### config.mk
export PLATFORM = asap7
export DESIGN_NAME = i2c_reg_sequencer_flat
export DESIGN_NICKNAME = d
export VERILOG_FILES = /design/src/rtl/i2c_reg_sequencer_if.sv /design/src/rtl/i2c_reg_sequencer.sv /design/src/flat_wrapper.sv
export SDC_FILE = /design/constraint.sdc
export NUM_CORES = 1
export LEC_CHECK = 0
export BUFFER_PORTS_ARGS = -buffer_cell BUFx2_ASAP7_75t_R
export CAP_MARGIN = 20
export CORE_MARGIN = 2.5
export CORE_UTILIZATION = 53
export CORNER = TC
export DETAILED_ROUTE_END_ITERATION = 8
export PLACE_DENSITY = 0.86
export SYNTH_ARGS = -nofsm -noshare
export SYNTH_HDL_FRONTEND = slang
export SYNTH_SLANG_ARGS = --single-unit
### constraint.sdc
# times in ps, capacitances in fF
create_clock -name clk -period 440 [get_ports clk]
set_clock_uncertainty 20 [all_clocks]
set_input_delay 22 -clock clk [delete_from_list [all_inputs] [get_ports clk]]
set_output_delay 22 -clock clk [all_outputs]
set_load 1 [all_outputs]
### src/rtl/i2c_reg_sequencer_if.sv
// Command/response and byte-controller signal bundle for the register sequencer.
// The master side is the sequencer itself; the slave side is its environment.
interface i2c_reg_sequencer_if;
  logic        cmd_valid;
  logic        cmd_ready;
  logic        cmd_read;
  logic [6:0]  cmd_dev;
  logic [7:0]  cmd_reg;
  logic [1:0]  cmd_len;
  logic [31:0] cmd_wdata;
  logic        rsp_valid;
  logic        rsp_err;
  logic [31:0] rsp_rdata;
  logic        ctl_start;
  logic        ctl_stop;
  logic        ctl_rwbit;
  logic [6:0]  ctl_periph;
  logic [7:0]  ctl_tx;
  logic        ctl_busy;
  logic        ctl_loading;
  logic        ctl_starting;
  logic        ctl_nack;
  logic [7:0]  ctl_rx;

  modport master (
    input  cmd_valid, cmd_read, cmd_dev, cmd_reg, cmd_len, cmd_wdata,
    input  ctl_busy, ctl_loading, ctl_starting, ctl_nack, ctl_rx,
    output cmd_ready, rsp_valid, rsp_err, rsp_rdata,
    output ctl_start, ctl_stop, ctl_rwbit, ctl_periph, ctl_tx
  );

  modport slave (
    output cmd_valid, cmd_read, cmd_dev, cmd_reg, cmd_len, cmd_wdata,
    output ctl_busy, ctl_loading, ctl_starting, ctl_nack, ctl_rx,
    input  cmd_ready, rsp_valid, rsp_err, rsp_rdata,
    input  ctl_start, ctl_stop, ctl_rwbit, ctl_periph, ctl_tx
  );
endinterface

### src/rtl/i2c_reg_sequencer.sv
// Expands one register-level read/write command into the byte-by-byte drive of
// the I2C byte controller and returns read data with an error flag.
module i2c_reg_sequencer #(
  parameter int unsigned TIMEOUT_CYCLES = 2_000_000
) (
  input  logic                clk,
  input  logic                rst_n,
  i2c_reg_sequencer_if.master bus
);
  localparam int unsigned CW = $clog2(TIMEOUT_CYCLES + 1);

  typedef enum logic [3:0] {
    S_IDLE, S_LAUNCH, S_ADDR_W, S_REG, S_WDATA, S_RESTART,
    S_ADDR_R, S_RDATA, S_DRAIN, S_FAIL, S_RESP
  } state_t;

  state_t        state_q;
  logic [11:0]   meta_q, sync_q;
  logic          loading_q, busy_q;
  logic [CW-1:0] cnt_q;
  logic          read_q, err_q;
  logic [1:0]    len_q, idx_q;
  logic [7:0]    reg_q;
  logic [31:0]   wdata_q, rdata_q;
  logic          cmd_ready_q, rsp_valid_q, rsp_err_q;
  logic [31:0]   rsp_rdata_q;
  logic          ctl_start_q, ctl_stop_q, ctl_rwbit_q;
  logic [6:0]    ctl_periph_q;
  logic [7:0]    ctl_tx_q;

  logic       busy_s, loading_s, starting_s, nack_s;
  logic [7:0] rx_s;
  logic       load_rise, busy_fall, expired, accept, active;
  logic [1:0] idx_inc;

  assign {busy_s, loading_s, starting_s, nack_s, rx_s} = sync_q;
  assign load_rise = loading_s & ~loading_q;
  assign busy_fall = busy_q & ~busy_s;
  assign expired   = (cnt_q == CW'(TIMEOUT_CYCLES));
  assign accept    = bus.cmd_valid & cmd_ready_q;
  assign idx_inc   = idx_q + 2'd1;
  // States in which the controller must still be busy on our behalf
  assign active    = state_q inside {S_LAUNCH, S_ADDR_W, S_REG, S_WDATA, S_RESTART, S_ADDR_R};

  always_ff @(posedge clk or negedge rst_n) begin
    if (!rst_n) begin
      state_q      <= S_IDLE;
      meta_q       <= '0;
      sync_q       <= '0;
      loading_q    <= 1'b0;
      busy_q       <= 1'b0;
      cnt_q        <= '0;
      read_q       <= 1'b0;
      err_q        <= 1'b0;
      len_q        <= '0;
      idx_q        <= '0;
      reg_q        <= '0;
      wdata_q      <= '0;
      rdata_q      <= '0;
      cmd_ready_q  <= 1'b1;
      rsp_valid_q  <= 1'b0;
      rsp_err_q    <= 1'b0;
      rsp_rdata_q  <= '0;
      ctl_start_q  <= 1'b0;
      ctl_stop_q   <= 1'b0;
      ctl_rwbit_q  <= 1'b0;
      ctl_periph_q <= '0;
      ctl_tx_q     <= '0;
    end else begin
      meta_q      <= {bus.ctl_busy, bus.ctl_loading, bus.ctl_starting, bus.ctl_nack, bus.ctl_rx};
      sync_q      <= meta_q;
      loading_q   <= loading_s;
      busy_q      <= busy_s;
      rsp_valid_q <= 1'b0;
      cmd_ready_q <= (state_q == S_IDLE) && !accept;
      if (state_q == S_IDLE || state_q == S_RESP || load_rise) cnt_q <= '0;
      else                                                      cnt_q <= cnt_q + 1'b1;

      if (active && busy_fall) begin
        err_q   <= 1'b1;
        cnt_q   <= '0;
        state_q <= S_RESP;
      end else if (active && expired) begin
        err_q       <= 1'b1;
        ctl_start_q <= 1'b0;
        ctl_stop_q  <= 1'b1;
        cnt_q       <= '0;
        state_q     <= S_FAIL;
      end else begin
        case (state_q)
          S_IDLE: if (accept) begin
            read_q       <= bus.cmd_read;
            len_q        <= bus.cmd_len;
            reg_q        <= bus.cmd_reg;
            wdata_q      <= bus.cmd_wdata;
            rdata_q      <= '0;
            idx_q        <= '0;
            err_q        <= 1'b0;
            ctl_periph_q <= bus.cmd_dev;
            ctl_rwbit_q  <= 1'b0;
            ctl_start_q  <= 1'b1;
            state_q      <= S_LAUNCH;
          end
          S_LAUNCH, S_RESTART: if (starting_s) begin
            ctl_start_q <= 1'b0;
            cnt_q       <= '0;
            state_q     <= (state_q == S_LAUNCH) ? S_ADDR_W : S_ADDR_R;
          end
          S_ADDR_W, S_REG, S_WDATA, S_ADDR_R: if (load_rise) begin
            if (nack_s) begin
              err_q       <= 1'b1;
              ctl_start_q <= 1'b0;
              ctl_stop_q  <= 1'b1;
              state_q     <= S_FAIL;
            end else if (state_q == S_ADDR_W) begin
              ctl_tx_q <= reg_q;
              state_q  <= S_REG;
            end else if (state_q == S_REG && read_q) begin
              ctl_rwbit_q <= 1'b1;
              ctl_start_q <= 1'b1;
              state_q     <= S_RESTART;
            end else if (state_q == S_REG) begin
              ctl_tx_q <= wdata_q[7:0];
              state_q  <= S_WDATA;
            end else if (state_q == S_ADDR_R) begin
              if (len_q == 2'd0) ctl_stop_q <= 1'b1;
              state_q <= S_RDATA;
            end else if (idx_q == len_q) begin
              ctl_stop_q <= 1'b1;
              state_q    <= S_DRAIN;
            end else begin
              idx_q    <= idx_inc;
              ctl_tx_q <= wdata_q[{idx_inc, 3'b000} +: 8];
            end
          end
          S_RDATA: begin
            // The last byte has no load window; it is taken as the bus goes idle
            if (busy_fall) begin
              rdata_q[{len_q, 3'b000} +: 8] <= rx_s;
              cnt_q   <= '0;
              state_q <= S_RESP;
            end else if (expired) begin
              err_q       <= 1'b1;
              ctl_stop_q  <= 1'b1;
              cnt_q       <= '0;
              state_q     <= S_FAIL;
            end else if (load_rise && idx_q != len_q) begin
              rdata_q[{idx_q, 3'b000} +: 8] <= rx_s;
              idx_q <= idx_inc;
              if (idx_inc == len_q) ctl_stop_q <= 1'b1;
            end
          end
          S_DRAIN: if (!busy_s || expired) begin
            if (expired) err_q <= 1'b1;
            state_q <= S_RESP;
          end
          S_FAIL: if (!busy_s || expired) state_q <= S_RESP;
          S_RESP: begin
            rsp_valid_q <= 1'b1;
            rsp_err_q   <= err_q;
            rsp_rdata_q <= err_q ? 32'd0 : rdata_q;
            ctl_stop_q  <= 1'b0;
            ctl_rwbit_q <= 1'b0;
            state_q     <= S_IDLE;
          end
          default: state_q <= S_IDLE;
        endcase
      end
    end
  end

  assign bus.cmd_ready  = cmd_ready_q;
  assign bus.rsp_valid  = rsp_valid_q;
  assign bus.rsp_err    = rsp_err_q;
  assign bus.rsp_rdata  = rsp_rdata_q;
  assign bus.ctl_start  = ctl_start_q;
  assign bus.ctl_stop   = ctl_stop_q;
  assign bus.ctl_rwbit  = ctl_rwbit_q;
  assign bus.ctl_periph = ctl_periph_q;
  assign bus.ctl_tx     = ctl_tx_q;
endmodule

### src/flat_wrapper.sv
// flat-port wrapper written by rule: the top's interface ports become plain ports
module i2c_reg_sequencer_flat 
#(
  parameter int unsigned TIMEOUT_CYCLES = 2_000_000
)
  (clk, rst_n, bus_cmd_valid, bus_cmd_read, bus_cmd_dev, bus_cmd_reg, bus_cmd_len, bus_cmd_wdata, bus_ctl_busy, bus_ctl_loading, bus_ctl_starting, bus_ctl_nack, bus_ctl_rx, bus_cmd_ready, bus_rsp_valid, bus_rsp_err, bus_rsp_rdata, bus_ctl_start, bus_ctl_stop, bus_ctl_rwbit, bus_ctl_periph, bus_ctl_tx);
  i2c_reg_sequencer_if bus_i ();
  input  logic clk;
  input  logic rst_n;
  input wire logic [$bits(bus_i.cmd_valid)-1:0] bus_cmd_valid;
  input wire logic [$bits(bus_i.cmd_read)-1:0] bus_cmd_read;
  input wire logic [$bits(bus_i.cmd_dev)-1:0] bus_cmd_dev;
  input wire logic [$bits(bus_i.cmd_reg)-1:0] bus_cmd_reg;
  input wire logic [$bits(bus_i.cmd_len)-1:0] bus_cmd_len;
  input wire logic [$bits(bus_i.cmd_wdata)-1:0] bus_cmd_wdata;
  input wire logic [$bits(bus_i.ctl_busy)-1:0] bus_ctl_busy;
  input wire logic [$bits(bus_i.ctl_loading)-1:0] bus_ctl_loading;
  input wire logic [$bits(bus_i.ctl_starting)-1:0] bus_ctl_starting;
  input wire logic [$bits(bus_i.ctl_nack)-1:0] bus_ctl_nack;
  input wire logic [$bits(bus_i.ctl_rx)-1:0] bus_ctl_rx;
  output wire logic [$bits(bus_i.cmd_ready)-1:0] bus_cmd_ready;
  output wire logic [$bits(bus_i.rsp_valid)-1:0] bus_rsp_valid;
  output wire logic [$bits(bus_i.rsp_err)-1:0] bus_rsp_err;
  output wire logic [$bits(bus_i.rsp_rdata)-1:0] bus_rsp_rdata;
  output wire logic [$bits(bus_i.ctl_start)-1:0] bus_ctl_start;
  output wire logic [$bits(bus_i.ctl_stop)-1:0] bus_ctl_stop;
  output wire logic [$bits(bus_i.ctl_rwbit)-1:0] bus_ctl_rwbit;
  output wire logic [$bits(bus_i.ctl_periph)-1:0] bus_ctl_periph;
  output wire logic [$bits(bus_i.ctl_tx)-1:0] bus_ctl_tx;
  assign bus_i.cmd_valid = bus_cmd_valid;
  assign bus_i.cmd_read = bus_cmd_read;
  assign bus_i.cmd_dev = bus_cmd_dev;
  assign bus_i.cmd_reg = bus_cmd_reg;
  assign bus_i.cmd_len = bus_cmd_len;
  assign bus_i.cmd_wdata = bus_cmd_wdata;
  assign bus_i.ctl_busy = bus_ctl_busy;
  assign bus_i.ctl_loading = bus_ctl_loading;
  assign bus_i.ctl_starting = bus_ctl_starting;
  assign bus_i.ctl_nack = bus_ctl_nack;
  assign bus_i.ctl_rx = bus_ctl_rx;
  assign bus_cmd_ready = bus_i.cmd_ready;
  assign bus_rsp_valid = bus_i.rsp_valid;
  assign bus_rsp_err = bus_i.rsp_err;
  assign bus_rsp_rdata = bus_i.rsp_rdata;
  assign bus_ctl_start = bus_i.ctl_start;
  assign bus_ctl_stop = bus_i.ctl_stop;
  assign bus_ctl_rwbit = bus_i.ctl_rwbit;
  assign bus_ctl_periph = bus_i.ctl_periph;
  assign bus_ctl_tx = bus_i.ctl_tx;
  i2c_reg_sequencer #(.TIMEOUT_CYCLES(TIMEOUT_CYCLES)) u_core (.clk(clk), .rst_n(rst_n), .bus(bus_i));
endmodule
Yosys cells after proc, flatten, opt, wreduce, memory -nomap -nowiden. Cells that the tools add are included.

Flip-flop bits (word level): 182. Bits in latches: 0. Bits in writable memories: 0. ROM bits: 0. Input bits: 65. Logic and storage cells: 208. Memories kept: 0.

$add $sub $neg: 4. Multiply operators: 0. Div/mod/pow operators: 0. Magnitude comparators: 0. Equal/unequal tests: 52. Shifts and indexed selects: 5. Muxes and demuxes: 85. Bitwise operators: 8. Reduce and logical (&&, ||, !) cells: 32.

Operators by type and width (number): $mux 32 (5); $mux 21 (6); $bwmux 32 (2); $pmux 32 s2 (1); $shift 8x7->32 const A (2); $shiftx 8x7->32 (2); $mux 4 (14); $pmux 21 s2 (1); $mux 8 (5); $mux 1 (33); $ne 4x1->1 const B (8); $shiftx 32x6->8 (1); $mux 2 (11); $add 21x1->21 const B (1); $eq 21x21->1 const B (1); $pmux 4 s5 (1); $reduce_and 6->1 (3); $eq 4x3->1 const B (4); $ne 2x2->1 const B (8); $reduce_and 8->1 (2); $ne 3x1->1 const B (5); $neg 5->7 (2); $reduce_and 14->1 (1); $eq 4x4->1 const B (3); other kinds (35) (64).

Depth between registers and ports, before layout.
Depth after elaboration: 11. Mapped depth: 10. Gate-level depth less buffers: 7.

Worst setup path after synthesis. No wires, ideal clock.

Path type: register -> register. From: register u_core.cnt_q[0]. To: register u_core.cnt_q[20]. Library setup time: 18.5 ps. Arrival: 405.8 ps. Path slack: -4.4 ps. Stages on the path, launching flop included: 8. Cells stage by stage: DFFASRHQNx1 OR4x1 OR4x1 OR4x1 OR5x1 OR4x1 XOR2x2 AND2x4.

Longest elaborated chain between the ends: 7. Elaborated cells on any way between the ends: 10. Classes of those cells: add/sub: 1; eq/ne: 1; mux: 7; reduce/logical: 1.

Ends and longest elaborated chain: from (decl) (line i2c_reg_sequencer.sv:20) `logic [CW-1:0] cnt_q;`; from (signal assigned) (line i2c_reg_sequencer.sv:77) `else cnt_q <= cnt_q + 1'b1;`; $add 21x1->21 (line i2c_reg_sequencer.sv:77); $mux 21 (line i2c_reg_sequencer.sv:76) `if (state_q == S_IDLE || state_q == S_RESP || load_rise) cnt_q <= '0;`; $mux 21 (line i2c_reg_sequencer.sv:142) `end else if (expired) begin`; $mux 21 (line i2c_reg_sequencer.sv:138) `if (busy_fall) begin`; $pmux 21 s2 (line i2c_reg_sequencer.sv:90) `case (state_q)`; $mux 21 * (line i2c_reg_sequencer.sv:83) `end else if (active && expired) begin`; $mux 21 * (line i2c_reg_sequencer.sv:79) `if (active && busy_fall) begin`.

Every way passes the cells marked *; elsewhere a longest branch is shown, timed or not. A chain may end at the register's enable or synchronous reset.

Final worst setup path.
From: register u_core.cnt_q[6]. To: register u_core.cnt_q[20].

The elaborated chain is that of the path after synthesis.

==> results.json <==
{
  "status": "finished clean",
  "max_slew_margin_pct": 25.88,
  "max_cap_violations": 0,
  "ys_types": 33,
  "io_buffers": 117,
  "endpoint": "u_core.cnt_q[20]$_DFF_PN0_",
  "numCtsBuffers": 17,
  "worstPathCellList": "OR4x1, OR4x1, OR4x1, OR5x1, OR4x1, XOR2x2, AND2x4",
  "htreeDepth": 4,
  "slowest_stage": "DFFASRHQNx1",
  "fin_crit_ps": 417.8,
  "layout_common_cells": "394 x BUFx2, 182 x DFFASRHQNx1, 182 x TIEHIx1",
  "drive_gt1_share_pct": 39.71,
  "worstMarginPinSlew_ps": 237.2,
  "diodes": 0,
  "setup_violations": 0,
  "r2r_end": "u_core.cnt_q[20]$_DFF_PN0_",
  "crit_type": "reg -> reg",
  "mostFrequentLayoutCell": "BUFx2",
  "pin_count": 118,
  "wire_per_inst_um": 2.105,
  "post-route-drc-count": 0,
  "finalCritPeriodShare_pct": 94.96,
  "grt_usage_pct": 8.936,
  "core_area_sq_um": 231.1,
  "cts_buffer_depth": 2,
  "yosysSeqAreaShare_pct": 55.16,
  "vias": 10230,
  "start_kind": "flop",
  "wirelength_um": 3172,
  "grt_pass1_wl_um": 4809,
  "fp.dieH_um": 20.36,
  "crit_start": "u_core.cnt_q[6]$_DFF_PN0_",
  "vdd_drop_max_uv": 5228,
  "grt_overflow_total": 0,
  "fin_tns_setup_ps": 0,
  "grt_pass1_vias": 9291,
  "clk_latency_ps": 89,
  "dieArea_sq_um": 414.6,
  "start_util_pct": 54.13,
  "drt_iter0_markers": 368,
  "min_path_type": "in -> reg",
  "worst_r2r_startpoint": "u_core.cnt_q[6]$_DFF_PN0_",
  "ys_ff_latch": 182,
  "area_growth_syn_to_layout_pct": 36.69,
  "crit_path_frequent_cell": "OR4x1",
  "avgSynthCellArea_sq_um": 0.1548,
  "dpl.hpwl_um": 1895,
  "vias_per_cell": 6.788,
  "grt_max_degree": 75,
  "dr.pass1.iters": 4,
  "r2r_cells": 7,
  "syn_area_sq_um": 125.1,
  "yosys-top-cells-area": "DFFASRHQNx1 55%, AO21x1 5.3%, OAI22x1 3.8%",
  "routabilityCongestion": 0.5896,
  "tritoncts": "built",
  "leakage_nw": 120.3,
  "power_density_nw_per_um2": 12230,
  "yosys_warnings": 1,
  "cp_num_cells": 7,
  "min_from": "bus_cmd_wdata[8]",
  "ant_nets": 0,
  "rows": 56,
  "crit_family": "simple AND/OR/NAND/NOR gates",
  "synth_async_sr_flop_share_pct": 100.0,
  "hold_slack_ps": 2.113,
  "clockRootBuffer": "BUFx4",
  "die_x_um": 20.36,
  "worstPathArrival_ps": 466,
  "num-nets-final": 1447,
  "rrSetupSlack_ps": 22,
  "setup.worst_path.end_class": "flop",
  "max_stage_delay_ps": 74,
  "cts_resized": 0,
  "netlist_instances": 808,
  "hold_viol": 0,
  "cp_max_fo": 5,
  "nFillCells": 993,
  "multi_input_area_sq_um": 48.06,
  "maxSlewViolCount": 0,
  "fmax_ghz": 2.393,
  "rsz0062_at_grt": "false",
  "crit_buf_inv": 0,
  "regArea_sq_um": 68.99,
  "critPathRequiredTime_ps": 488,
  "synth_top_cell_by_area": "DFFASRHQNx1",
  "synth_flop_cell": "DFFASRHQNx1",
  "path_clk_slew_ps": 20,
  "synth_top_cell_area_share_pct": 55.16,
  "cts_sinks": 182
}
## timing repair
action | CTS | global route
setup endpoints to repair | 0 | 0
hold endpoints to repair | 125 | 24
hold buffers | 248 | 30
setup buffers | 0 | 0
## worst min-delay path, stage by stage
cell,delay [ps]
BUFx2,15
BUFx2,18
BUFx2,17
BUFx2,17
AO21x1,19
BUFx2,17
## power breakdown
| group | internal (mW) | switching, mW | total, mW | leakage (nW) |
|---|---|---|---|---|
| Clock | 0.189 | 0.228 | 0.416 | 7.79 |
| Combinational | 0.456 | 0.494 | 0.950 | 83.3 |
| Sequential | 0.607 | 0.118 | 0.725 | 29.2 |
## how the worst min path moves through the flow
stage | slack (ps) | end | depth (start not counted)
6_report | 2 | u_core.wdata_q[8]$_DFFE_PN0P_ | 6
5_1_grt | -0.9 | u_core.wdata_q[8]$_DFFE_PN0P_ | 6
4_1_cts | -17 | u_core.wdata_q[8]$_DFFE_PN0P_ | 5
3_5_place_dp | 8 | u_core.meta_q[5]$_DFF_PN0_ | 1
3_3_place_gp | 7 | u_core.meta_q[1]$_DFF_PN0_ | 1
2_1_floorplan | -25 | u_core.bus.cmd_ready$_DFF_PN1_ | 0
## Yosys cell counts (4+ instances only)
cell type / count
NAND2x1: 55
OR5x1: 4
OA211x2: 4
AO32x1: 11
XNOR2x2: 6
OR3x1: 44
AO222x2: 8
NOR2x1: 45
OA21x2: 20
OAI22x1: 33
AND2x2: 51
OR2x2: 9
INVx1: 109
AOI21x1: 7
AND3x1: 24
BUFx2: 44
AO21x1: 76
DFFASRHQNx1: 182
OR4x1: 13
OAI21x1: 40
## routing by layer
metal	track usage [%]	part of all wire [%]	vias up	wire length (um)
M7	0	0	-	0
M6	0	0.13	0	4
M5	3.173	6.0	2	191
M4	3.074	13	165	424
M3	18.69	50	946	1598
M2	18.70	30	5440	953
M1	-	-	3676	-
## sequential cells by signal, summed over array words and instances (netlist names), 2 cells and up
| register | cells |
|---|---|
| u_core.bus.ctl_periph | 7 |
| u_core.bus.ctl_tx | 8 |
| u_core.bus.rsp_rdata | 32 |
| u_core.cnt_q | 21 |
| u_core.idx_q | 2 |
| u_core.len_q | 2 |
| u_core.meta_q | 12 |
| u_core.rdata_q | 32 |
| u_core.reg_q | 8 |
| u_core.state_q | 4 |
| u_core.sync_q | 12 |
| u_core.wdata_q | 32 |
## metrics by stage
step / worst slack [ps] / cell area [sq um] / utilization [%] / total power, mW / instances
finish: 22.16 / 171.0 / 73.98 / 2.091 / 1507
global route: 12.50 / 171.0 / 73.98 / 2.150 / 1507
CTS: 22.57 / 168.8 / 73.04 / 2.045 / 1477
detailed placement: 29.41 / 143.8 / 62.22 / 1.548 / 1197
global placement: 33.45 / 143.8 / 62.22 / 1.536 / 1197
floorplan: 4.437 / 133.0 / - / 1.388 / 989
## layout make-up
type,instances,share of cell area (%)
Tap cell,112,1.910
Multi-Input combinational cell,472,28.11
Clock buffer,17,1.970
Inverter,109,2.797
Clock inverter,15,2.081
Tie cell,182,4.657
Timing Repair Buffer,418,18.12
Sequential cell,182,40.36
## logic make-up (layout without fill, tap and decap cells)
kind of cell | after synthesis | in the layout | synth area share (%)
XOR/XNOR | 9 | 9 | 1.154
AND/OR/NAND/NOR | 252 | 252 | 18.09
other | 1 | 182 | 0.03497
flip-flops | 182 | 182 | 55.16
buffers and inverters | 153 | 559 | 6.377
AO/OA/AOI/OAI | 211 | 211 | 19.18
Note: power is estimated with default switching activity, not from simulation.
